## config.mk

```make
export PLATFORM = asap7
export DESIGN_NAME = dti_boost_loader
export DESIGN_NICKNAME = d
export VERILOG_FILES = /design/src/rtl/dti_boost_loader.sv
export SDC_FILE = /design/constraint.sdc
export NUM_CORES = 1
export LEC_CHECK = 0
export BUFFER_PORTS_ARGS = -buffer_cell BUFx4_ASAP7_75t_R
export CAP_MARGIN = 20
export CORE_MARGIN = 0.75
export CORE_UTILIZATION = 60
export CORNER = TC
export DETAILED_ROUTE_END_ITERATION = 8
export PLACE_DENSITY_LB_ADDON = 0.15
export SYNTH_ARGS = -nofsm -noshare
export SYNTH_HDL_FRONTEND = slang
export SYNTH_SLANG_ARGS = --single-unit
```

## constraint.sdc

```tcl
# times in ps, capacitances in fF
create_clock -name clk -period 760 [get_ports clk]
set_input_delay 38 -clock clk [delete_from_list [all_inputs] [get_ports clk]]
set_output_delay 38 -clock clk [all_outputs]
set_load 0.5 [all_outputs]
```

## src/rtl/dti_boost_loader.sv

```systemverilog
// -----------------------------------------------------------------------------
// dti_boost_loader
//
// UART boot-loader front end. Serial characters on rx are received with
// configurable framing (5..8 data bits, none/even/odd parity, 1 or 2 stop
// bits), packed BYTES_PER_WORD at a time into an instruction word, and
// offered on a valid/ready interface with an auto-incrementing word address.
//
// Ports:
//   clk          system clock
//   reset        synchronous, active-high reset
//   rx           serial data in (asynchronous, idle high)
//   rts_n        flow control, 1 = sender must pause (mirrors word_valid)
//   word_data    assembled word, first received byte in bits [7:0]
//   word_addr    address of the word currently presented
//   word_valid   word_data/word_addr valid
//   word_ready   consumer accepts the presented word
//   err_frame    sticky: a stop bit was sampled low
//   err_parity   sticky: parity mismatch
//   err_overrun  sticky: word completed while the previous one was still held
//   err_clear    clears all sticky error flags
//
// Optional feature macro: BOOST_RX_MAJORITY_EN
//   Defined   : every bit decision is a 2-of-3 vote of the samples taken at
//               sample indices 6, 7 and 8, decided at index 8.
//   Undefined : every bit decision is the single sample at index 7.
// -----------------------------------------------------------------------------

`ifndef CFG_BAUDRATE
`define CFG_BAUDRATE 115200
`endif
`ifndef CFG_FREQ_FPGA
`define CFG_FREQ_FPGA 50000000
`endif

module dti_boost_loader #(
    parameter int BAUDRATE          = `CFG_BAUDRATE,
    parameter int FREQ_FPGA         = `CFG_FREQ_FPGA,
    parameter int DATA_BITS         = 8,
    parameter int PARITY_MODE       = 0,
    parameter int STOP_BITS         = 1,
    parameter int BYTES_PER_WORD    = 4,
    parameter int WORD_WIDTH        = 8 * BYTES_PER_WORD,
    parameter int ADDR_WIDTH        = 10,
    parameter int IDLE_TIMEOUT_BITS = 32
) (
    input  logic                  clk,
    input  logic                  reset,
    input  logic                  rx,
    output logic                  rts_n,
    output logic [WORD_WIDTH-1:0] word_data,
    output logic [ADDR_WIDTH-1:0] word_addr,
    output logic                  word_valid,
    input  logic                  word_ready,
    output logic                  err_frame,
    output logic                  err_parity,
    output logic                  err_overrun,
    input  logic                  err_clear
);

    localparam int DIV      = FREQ_FPGA / (BAUDRATE * 16);
    localparam int DW       = (DIV > 1) ? $clog2(DIV) : 1;
    localparam int BCW      = (BYTES_PER_WORD > 1) ? $clog2(BYTES_PER_WORD) : 1;
    localparam int TO_TICKS = IDLE_TIMEOUT_BITS * 16;
    localparam int TOW      = (TO_TICKS > 1) ? $clog2(TO_TICKS) : 1;
    localparam logic PAR_ODD = (PARITY_MODE == 2);

    typedef enum logic [2:0] {
        IDLE,
        START,
        DATA,
        PARITY,
        STOP
    } state_t;

    state_t            state;
    state_t            state_nxt;
    logic              rx_meta;
    logic              rx_sync;
    logic [DW-1:0]     div_cnt;
    logic              tick;
    logic [3:0]        samp_idx;
    logic              decide;
    logic              at_end;
    logic              start_det;
    logic              bit_val;
    logic [2:0]        bit_cnt;
    logic              stop_cnt;
    logic [7:0]        char_data;
    logic              par_bad;
    logic              frm_bad;
    logic              frm_now;
    logic              commit;
    logic              commit_good;
    logic              last_lane;
    logic              word_done;
    logic [BCW-1:0]    byte_cnt;
    logic [WORD_WIDTH-1:0] asm_word;
    logic [WORD_WIDTH-1:0] full_word;
    logic [TOW-1:0]    to_cnt;
    logic              timeout_hit;
    logic              handshake;
    logic              valid_nxt;
    logic              load_word;
    logic              overrun_evt;

    // Two-flop synchroniser; resets to the idle-high line level so a reset
    // never looks like a start bit.
    always_ff @(posedge clk) begin
        if (reset) begin
            rx_meta <= 1'b1;
            rx_sync <= 1'b1;
        end else begin
            rx_meta <= rx;
            rx_sync <= rx_meta;
        end
    end

    // Free-running oversampling divider: one tick per 1/16 bit-time.
    always_ff @(posedge clk) begin
        if (reset) begin
            div_cnt <= '0;
        end else if (div_cnt == DW'(DIV - 1)) begin
            div_cnt <= '0;
        end else begin
            div_cnt <= div_cnt + DW'(1);
        end
    end

    assign tick = (div_cnt == DW'(DIV - 1));

`ifdef BOOST_RX_MAJORITY_EN
    localparam logic [3:0] DEC_IDX = 4'd8;
    logic samp6;
    logic samp7;

    // Early votes for the 2-of-3 decision taken at index 8.
    always_ff @(posedge clk) begin
        if (reset) begin
            samp6 <= 1'b1;
            samp7 <= 1'b1;
        end else if (tick) begin
            if (samp_idx == 4'd6) samp6 <= rx_sync;
            if (samp_idx == 4'd7) samp7 <= rx_sync;
        end
    end

    assign bit_val = (samp6 & samp7) | (samp6 & rx_sync) | (samp7 & rx_sync);
`else
    localparam logic [3:0] DEC_IDX = 4'd7;
    assign bit_val = rx_sync;
`endif

    assign decide    = tick && (samp_idx == DEC_IDX);
    assign at_end    = tick && (samp_idx == 4'd15);
    assign start_det = (state == IDLE) && tick && !rx_sync;

    // FSM state register.
    always_ff @(posedge clk) begin
        if (reset) begin
            state <= IDLE;
        end else begin
            state <= state_nxt;
        end
    end

    // Next state. STOP leaves right after its decision so back-to-back
    // characters get half a bit of margin to find the next start edge.
    always_comb begin
        state_nxt = state;
        commit    = 1'b0;
        case (state)
            IDLE: begin
                if (start_det) state_nxt = START;
            end
            START: begin
                if (decide && bit_val) begin
                    state_nxt = IDLE;
                end else if (at_end) begin
                    state_nxt = DATA;
                end
            end
            DATA: begin
                if (at_end && (bit_cnt == 3'(DATA_BITS - 1))) begin
                    state_nxt = (PARITY_MODE != 0) ? PARITY : STOP;
                end
            end
            PARITY: begin
                if (at_end) state_nxt = STOP;
            end
            STOP: begin
                if (decide && (stop_cnt == 1'(STOP_BITS - 1))) begin
                    state_nxt = IDLE;
                    commit    = 1'b1;
                end
            end
            default: state_nxt = IDLE;
        endcase
    end

    // Per-character datapath: sample index, bit counters, data shift-in and
    // the per-character error accumulators (cleared at each start edge).
    always_ff @(posedge clk) begin
        if (reset) begin
            samp_idx  <= 4'd0;
            bit_cnt   <= 3'd0;
            stop_cnt  <= 1'b0;
            char_data <= 8'd0;
            par_bad   <= 1'b0;
            frm_bad   <= 1'b0;
        end else begin
            if (state == IDLE) begin
                samp_idx <= 4'd0;
                if (start_det) begin
                    bit_cnt   <= 3'd0;
                    stop_cnt  <= 1'b0;
                    char_data <= 8'd0;
                    par_bad   <= 1'b0;
                    frm_bad   <= 1'b0;
                end
            end else if (tick) begin
                samp_idx <= samp_idx + 4'd1;
            end

            if (decide) begin
                case (state)
                    DATA:   char_data[bit_cnt] <= bit_val;
                    PARITY: par_bad <= (bit_val != ((^char_data) ^ PAR_ODD));
                    STOP: begin
                        frm_bad  <= frm_bad | ~bit_val;
                        stop_cnt <= 1'b1;
                    end
                    default: ;
                endcase
            end

            if (at_end && (state == DATA)) begin
                bit_cnt <= (bit_cnt == 3'(DATA_BITS - 1)) ? 3'd0 : bit_cnt + 3'd1;
            end
        end
    end

    assign frm_now     = frm_bad | ~bit_val;
    assign commit_good = commit && !frm_now && !par_bad;
    assign last_lane   = (byte_cnt == BCW'(BYTES_PER_WORD - 1));
    assign word_done   = commit_good && last_lane;

    // The word as it looks with the committing character in its lane.
    always_comb begin
        full_word = asm_word;
        full_word[byte_cnt*8 +: 8] = char_data;
    end

    // Partial-word discard after a long idle line; only counts while a
    // partial word exists.
    assign timeout_hit = (TO_TICKS != 0) && (state == IDLE) && (byte_cnt != '0)
                         && tick && (to_cnt == TOW'(TO_TICKS - 1));

    always_ff @(posedge clk) begin
        if (reset) begin
            to_cnt <= '0;
        end else if ((state != IDLE) || (byte_cnt == '0) || timeout_hit) begin
            to_cnt <= '0;
        end else if (tick) begin
            to_cnt <= to_cnt + TOW'(1);
        end
    end

    // Word assembly: good characters fill lanes in order; a bad character
    // or an idle timeout throws the partial word away.
    always_ff @(posedge clk) begin
        if (reset) begin
            byte_cnt <= '0;
            asm_word <= '0;
        end else if (commit) begin
            if (commit_good) begin
                asm_word <= full_word;
                byte_cnt <= last_lane ? '0 : byte_cnt + BCW'(1);
            end else begin
                byte_cnt <= '0;
            end
        end else if (timeout_hit) begin
            byte_cnt <= '0;
        end
    end

    // Output holding register. A completion in the same cycle as a handshake
    // replaces the accepted word without a valid gap.
    assign handshake = word_valid & word_ready;

    always_comb begin
        valid_nxt   = word_valid;
        load_word   = 1'b0;
        overrun_evt = 1'b0;
        if (handshake) valid_nxt = 1'b0;
        if (word_done) begin
            if (!word_valid || handshake) begin
                load_word = 1'b1;
                valid_nxt = 1'b1;
            end else begin
                overrun_evt = 1'b1;
            end
        end
    end

    always_ff @(posedge clk) begin
        if (reset) begin
            word_data  <= '0;
            word_addr  <= '0;
            word_valid <= 1'b0;
            rts_n      <= 1'b0;
        end else begin
            word_valid <= valid_nxt;
            rts_n      <= valid_nxt;
            if (load_word) word_data <= full_word;
            if (handshake) word_addr <= word_addr + ADDR_WIDTH'(1);
        end
    end

    // Sticky error flags; a new error event beats a simultaneous clear.
    always_ff @(posedge clk) begin
        if (reset) begin
            err_frame   <= 1'b0;
            err_parity  <= 1'b0;
            err_overrun <= 1'b0;
        end else begin
            err_frame   <= (err_frame   & ~err_clear) | (commit && frm_now);
            err_parity  <= (err_parity  & ~err_clear) | (commit && par_bad);
            err_overrun <= (err_overrun & ~err_clear) | overrun_evt;
        end
    end

endmodule

```

==> results of run 1 <==
final cells by class:
| type | instances | share of cell area |
|---|---|---|
| inverters | 75 | 0.0407 |
| repair buffers | 55 | 0.0685 |
| well taps | 80 | 0.0289 |
| clock buffers | 13 | 0.0183 |
| flip-flops and latches | 109 | 0.394 |
| multi-input cells | 349 | 0.446 |
| clock inverters | 3 | 0.00380 |
power by group through the flow:
| stage | Sequential (W) | Combinational [W] | Clock (W) |
|---|---|---|---|
| final | 0.000170 | 0.00000647 | 0.0000930 |
| after floorplan | 0.000177 | 0.00000632 | 0 |
| after CTS | 0.000170 | 0.00000651 | 0.0000940 |
| after global routing | 0.000170 | 0.00000685 | 0.0000987 |
| after detailed placement | 0.000178 | 0.00000633 | 0 |
| after global placement | 0.000178 | 0.00000629 | 0 |
routing by layer:
layer	wire [µm]	track usage	vias to the layer above
M2	476	0.216	2603
M1	-	-	1959
M7	0	0	-
M4	72	0.0170	47
M3	577	0.181	209
M5	33	0.0339	0
M6	0	0	0
sequential cells by signal (all words and copies together), names as in the netlist:
name and flops:
err_parity 1, char_data 8, byte_cnt 2, samp_idx 4
to_cnt 9, err_frame 1, par_bad 1, word_addr 10
state 3, bit_cnt 3, word_valid 1, word_data 32
frm_bad 1, div_cnt 5, bit_val 1, stop_cnt 1
rx_meta 1, asm_word 24, err_overrun 1
synthesized netlist by cell type (7+ instances only):
cell / number
DFFHQNx1_ASAP7_75t_R: 109
INVx1_ASAP7_75t_R: 75
NAND2x1_ASAP7_75t_R: 73
OA211x2_ASAP7_75t_R: 38
BUFx2_ASAP7_75t_R: 34
AOI21x1_ASAP7_75t_R: 31
OR2x2_ASAP7_75t_R: 26
AND3x1_ASAP7_75t_R: 25
AND2x2_ASAP7_75t_R: 23
OR3x1_ASAP7_75t_R: 18
NOR2x1_ASAP7_75t_R: 14
OR5x1_ASAP7_75t_R: 14
OA21x2_ASAP7_75t_R: 13
OR4x1_ASAP7_75t_R: 13
AO21x1_ASAP7_75t_R: 12
XNOR2x2_ASAP7_75t_R: 12
OAI21x1_ASAP7_75t_R: 8
AND4x1_ASAP7_75t_R: 7
XOR2x2_ASAP7_75t_R: 7
tightest hold or removal path: stages:
cell and delay [ps]:
BUFx4_ASAP7_75t_R 23, AO21x1_ASAP7_75t_R 20, AND3x1_ASAP7_75t_R 16
how the worst min path moves through the flow:
stage,from,endpoint,slack (ps),depth (start not counted)
finish,word_ready,word_addr[0],11,3
global placement,rx_meta,bit_val,46,1
CTS,word_ready,word_addr[0],9,3
global route,word_ready,word_addr[0],6,3
detailed placement,rx_meta,bit_val,47,1
floorplan,rx_meta,bit_val,46,1
per-stage QoR:
stage,hold WS [ps],cell area [µm²]
after detailed placement,47.3,78.7
final,11.5,80.7
after CTS,8.81,80.7
after global routing,6.01,80.7
after floorplan,45.7,73.9
after global placement,46.4,78.7
kinds of logic after synthesis:
kind of cell | count (synthesis)
AND/OR/NAND/NOR | 218
buffers and inverters | 112
AO/OA/AOI/OAI | 112
flip-flops | 109
XOR/XNOR | 19
==> qor.yml, run 1 <==
synthDistinctLibCells: 31
critical_path.cell_chain: "OR2x2 -> OR5x1 -> OR4x2 -> OR4x1 -> BUFx3 -> NAND2x1 -> OA211x2"
final_cell_mix: "DFFHQNx1_ASAP7_75t_R (109), INVx1_ASAP7_75t_R (75), NAND2x1_ASAP7_75t_R (73)"
numPortBuffers: 51
yosys_warnings: 1
status: "finished, final reports clean"
synth.largest_area_cell: "DFFHQNx1_ASAP7_75t_R"
mostFrequentLayoutCell: "DFFHQNx1_ASAP7_75t_R"
finalSetupTns_ps: 0
worst_clock_skew_ps: 5.35
dpl_worst_slack_ps: 327
r2r-start: "div_cnt[1]"
hold_violations: 0
timing.critical_path.depth: 7
cts_post_setup_buffers_inserted: 0
stdcell_count: 684
final-setup-viol-count: 0
groute.usage.overall: 0.0914
syn-mean-instance-area_um2: 0.130
combinationalPowerShare: 0.024
ios: 52
dieHeight_um: 12.6
crit_required_ps: 814
drive_gt1_frac: 0.321
clockBufferDepth: 2
fmax_mhz: 2280
slowest_stage: "DFFHQNx1_ASAP7_75t_R"
rsz_0062_raised_after_global_routing: "no"
critPathLaunchType: "register"
ys_seq_area_frac: 0.430
timing_worst_setup_path_type: "reg -> reg"
biggest_area_contributors_in_the_synthesized_netlist: "DFFHQNx1_ASAP7_75t_R (43%), NAND2x1_ASAP7_75t_R (8.6%), OA211x2_ASAP7_75t_R (6.0%)"
finalWirelength_mm: 1.16
r2r_setup_slack_ps: 321
routed-via-count: 4818
report.power.total_w: 0.000269
clock_sinks: 109
yosys.area_share.xor_xnor: 0.0412
remaining_drc_errors: 0
worst-path-max-fanout: 40
crit_path_end_kind: "register"
drtAntennaViolNets: 0
final_core_utilization: 0.675
initial_drt_pass_iterations: 4
timing.critical_path.from: "div_cnt[1]"
maximum_number_of_pins_on_one_net_before_global_route_repair: 62
postSynth.asyncResetShare: 0
worst_pin_slew_ps: 144
worst_slew_margin_rel: 0.551
clock-root-buffer: "BUFx4_ASAP7_75t_R"
routedWlPerCell_um: 1.70
clk_latency_ps: 68
detailedRoute.firstIterationViolations: 163
areaGrowthSynthToFinish_pct: 9.09
combined_area_of_all_synthesized_cells_um2: 74.0
core_um2: 120
period_utilization: 0.577
crit_end: "word_data[27]"
ctsResizeCount: 0
synthDominantCellAreaShare: 0.430
r2r_end: "word_data[27]"
path_clk_slew_ps: 32
placed_cells: 666
multi_input_area_um2: 36.0
slew_violations: 0
hp-class: "in -> reg"
drv.max_cap_violation_count: 0
cts_max_level: 3
core.rowCount: 40
main_combinational_cell_family_by_area_after_synthesis: "simple AND/OR/NAND/NOR gates"
yosys_register_bits: 109
power.share.switching: 0.228
critical_path_arrival_ps: 493
pwr-share-seq: 0.631
first_global_vias: 4480
grt_first_pass_wirelength_mm: 1.97
die_area_um2: 159
postSynthNetCount: 575
worstRegToRegCells: 7
synth_compound_area_frac: 0.175
postSynthCellCount: 570
holdBufCountCts: 2
antenna_cells_inserted: 0
initial_core_util: 0.619
power_switching_w: 0.0000615
cts_tree: "built"
number_of_nets_in_the_final_layout: 604
static-leakage-power_nw: 82.0
max_stage_delay_ps: 78
worst_path_dominant_cell_family: "simple AND/OR/NAND/NOR gates"
chipWidth_um: 12.6
cp_num_buf_inv: 1
p_clk_frac: 0.345
worst_slack_ps: 321
most_frequently_used_flop_master_after_synthesis: "DFFHQNx1_ASAP7_75t_R"
routabilityCongestion: 0.519
internal-power_w: 0.000208
timing.final.crit_period_ps: 439
vdd.ir_drop.worst_mv: 2.52
dr_vias_cell: 7.04
synthSimpleGateAreaFrac: 0.270
synthAdderAreaFrac: 0
register_area_um2: 31.8
dp_hpwl_um: 797
gr-total-overflow: 0
tritoncts.num_buffers: 9
layout.filler_cells: 641
power-per-cell-area_mw_per_mm2: 3340
Power figures use the tool's default switching activity.
==> run 2, diff against run 1 <==
CORE_UTILIZATION = 59   (was 60)
clock period = 405 ps   (was 760 ps; I/O delays follow)
==> qor.yml, run 2 (synthesis results as in run 1) <==
hold_violations: 0  # unchanged
power.share.switching: 0.207  # -0.0218
slowest_stage: "DFFHQNx1_ASAP7_75t_R"
timing_worst_setup_path_type: "reg -> reg"
drv.max_cap_violation_count: 0  # unchanged
worst_hold_startpoint: "word_ready"
critical_path.cell_chain: "OR2x2 -> OR5x1 -> OR4x2 -> OR4x1 -> BUFx6f -> NAND2x1 -> OA211x2"
fmax_mhz: 2640  # +16%
groute.usage.overall: 0.0942  # +0.00278
ctsResizeCount: 0  # unchanged
initial_core_util: 0.598  # -0.0209
report.power.total_w: 0.000542  # +100%
slew_violations: 0  # unchanged
r2r-start: "div_cnt[3]"
max_flop_register: "word_data"
mostFrequentLayoutCell: "DFFHQNx1_ASAP7_75t_R"
critPathLaunchType: "register"
finalWirelength_mm: 1.21  # +4.6%
hp-class: "in -> reg"
worst_path_dominant_cell_family: "simple AND/OR/NAND/NOR gates"
detailedRoute.firstIterationViolations: 147  # -9.8%
status: "finished, final reports clean"
maximum_number_of_pins_on_one_net_before_global_route_repair: 63  # +1.6%
dpl_worst_slack_ps: 30.0  # -297 ps
power-per-cell-area_mw_per_mm2: 6590  # +97%
path_clk_slew_ps: 31  # -2 ps
ios: 52  # unchanged
clock-root-buffer: "BUFx4_ASAP7_75t_R"
cts_tree: "built"
grt_first_pass_wirelength_mm: 2.03  # +2.9%
final-setup-viol-count: 0  # unchanged
worst_clock_skew_ps: 4.75  # -0.596 ps
internal-power_w: 0.000430  # +110%
timing.final.crit_period_ps: 379  # -59.5 ps
period_utilization: 0.936  # +0.359
holdBufCountCts: 5  # +3
worst-path-max-fanout: 32  # -20%
core_um2: 124  # +3.5%
layout.filler_cells: 658  # +2.7%
tritoncts.num_buffers: 9  # unchanged
chipWidth_um: 12.7  # +0.75%
r2r_end: "word_data[27]"
clockBufferDepth: 2  # unchanged
timing.hold.worst_endpoint: "word_addr[0]"
dp_hpwl_um: 838  # +5.2%
drive_gt1_frac: 0.333  # +0.0121
cts_post_setup_buffers_inserted: 0  # unchanged
vdd.ir_drop.worst_mv: 4.74  # +88%
dr_vias_cell: 7.03  # -0.17%
clk_latency_ps: 67  # about the same
routed-via-count: 4901  # +1.7%
worstRegToRegCells: 7  # unchanged
rsz_0062_raised_after_global_routing: "no"
routedWlPerCell_um: 1.74  # +2.6%
die_area_um2: 161  # +1.5%
clock_sinks: 109  # unchanged
gr-total-overflow: 0  # unchanged
crit_required_ps: 459  # -355 ps
static-leakage-power_nw: 84.6  # +3.2%
worst_slew_margin_rel: 0.501  # -0.0509
remaining_drc_errors: 0  # unchanged
antenna_cells_inserted: 0  # unchanged
power_switching_w: 0.000112  # +82%
r2r_setup_slack_ps: 26  # -295 ps
cp_num_buf_inv: 1  # unchanged
hold_path_depth: 4  # +1
crit_path_end_kind: "register"
number_of_nets_in_the_final_layout: 615  # +1.8%
reg.largest.list: "word_data: 32 flops, asm_word: 24 flops, word_addr: 10 flops"
drtAntennaViolNets: 0  # unchanged
final_cell_mix: "DFFHQNx1_ASAP7_75t_R (109), INVx1_ASAP7_75t_R (75), NAND2x1_ASAP7_75t_R (73)"
cts_max_level: 3  # unchanged
areaGrowthSynthToFinish_pct: 11.2
finalSetupTns_ps: 0  # unchanged
first_global_vias: 4538  # +1.3%
largest_register_ffs: 32  # unchanged
worst_pin_slew_ps: 160  # +16.3 ps
worst_slack_ps: 25.8  # -295 ps
pwr-share-seq: 0.586  # -0.045
routabilityCongestion: 0.531  # +2.3%
initial_drt_pass_iterations: 4  # unchanged
dieHeight_um: 12.7  # +0.75%
core.rowCount: 41  # +2.5%
p_clk_frac: 0.385  # +0.040
max_stage_delay_ps: 68  # -10 ps
numPortBuffers: 51  # unchanged
combinationalPowerShare: 0.028  # +0.004
critical_path_arrival_ps: 433  # -60 ps
-- run 2: cell types whose count changed in the layout (fill, tap and decap cells not counted), sizes merged --
cell,before,now
BUF,68,82
INV,78,75
-- run 2: worst max path at each step --
stage | start | to | cells after the start
5_1_grt | div_cnt[3] | word_data[30] | 7
2_1_floorplan | div_cnt[1] | word_data[10] | 8
3_3_place_gp | div_cnt[3] | word_data[25] | 7
6_report | div_cnt[3] | word_data[27] | 7
3_5_place_dp | div_cnt[3] | word_data[30] | 7
4_1_cts | div_cnt[3] | word_data[30] | 7
-- run 2: worst reg2reg max path, stage by stage, from the launching register on --
cell and delay [ps]:
DFFHQNx1_ASAP7_75t_R 68, OR2x2_ASAP7_75t_R 34, OR5x1_ASAP7_75t_R 51, OR4x2_ASAP7_75t_R 67, OR4x1_ASAP7_75t_R 55, BUFx6f_ASAP7_75t_R 36, NAND2x1_ASAP7_75t_R 28, OA211x2_ASAP7_75t_R 28
-- run 2: through the flow --
| step | area (µm²) | std cells | utilization | hold slack, ps |
|---|---|---|---|---|
| floorplan | 73.9 | 570 | - | 30.4 |
| global placement | 79.5 | 675 | 0.643 | 46.3 |
| detailed placement | 79.5 | 675 | 0.643 | 47.3 |
| CTS | 82.2 | 696 | 0.664 | 0.412 |
| global route | 82.2 | 697 | 0.665 | 7.70 |
| finish | 82.2 | 697 | 0.665 | 10.6 |
-- run 2: layout make-up --
cell class | count | area (µm²) | area share
clock buffers | 16 | 2.27 | 0.0277
well taps | 82 | 2.39 | 0.0291
multi-input cells | 349 | 36.0 | 0.437
inverters | 75 | 3.28 | 0.0399
repair buffers | 66 | 6.55 | 0.0796
flip-flops and latches | 109 | 31.8 | 0.386
-- run 2: power groups by stage --
stage / sequential (W) / clock [W] / combinational (W)
floorplan: 0.000332 / 0 / 0.0000118
global placement: 0.000332 / 0 / 0.0000144
detailed placement: 0.000332 / 0 / 0.0000145
CTS: 0.000318 / 0.000210 / 0.0000153
global route: 0.000318 / 0.000218 / 0.0000161
finish: 0.000318 / 0.000209 / 0.0000154
-- run 2: layer usage --
| layer | wire length [µm] | up-vias | part of all wire | track usage |
|---|---|---|---|---|
| M3 | 598 | 224 | 0.49 | 0.186 |
| M5 | 36 | 0 | 0.030 | 0.0325 |
| M1 | - | 1981 | - | - |
| M7 | 0 | - | 0 | 0 |
| M6 | 0 | 0 | 0 | 0 |
| M4 | 79 | 50 | 0.065 | 0.0200 |
| M2 | 498 | 2646 | 0.41 | 0.222 |
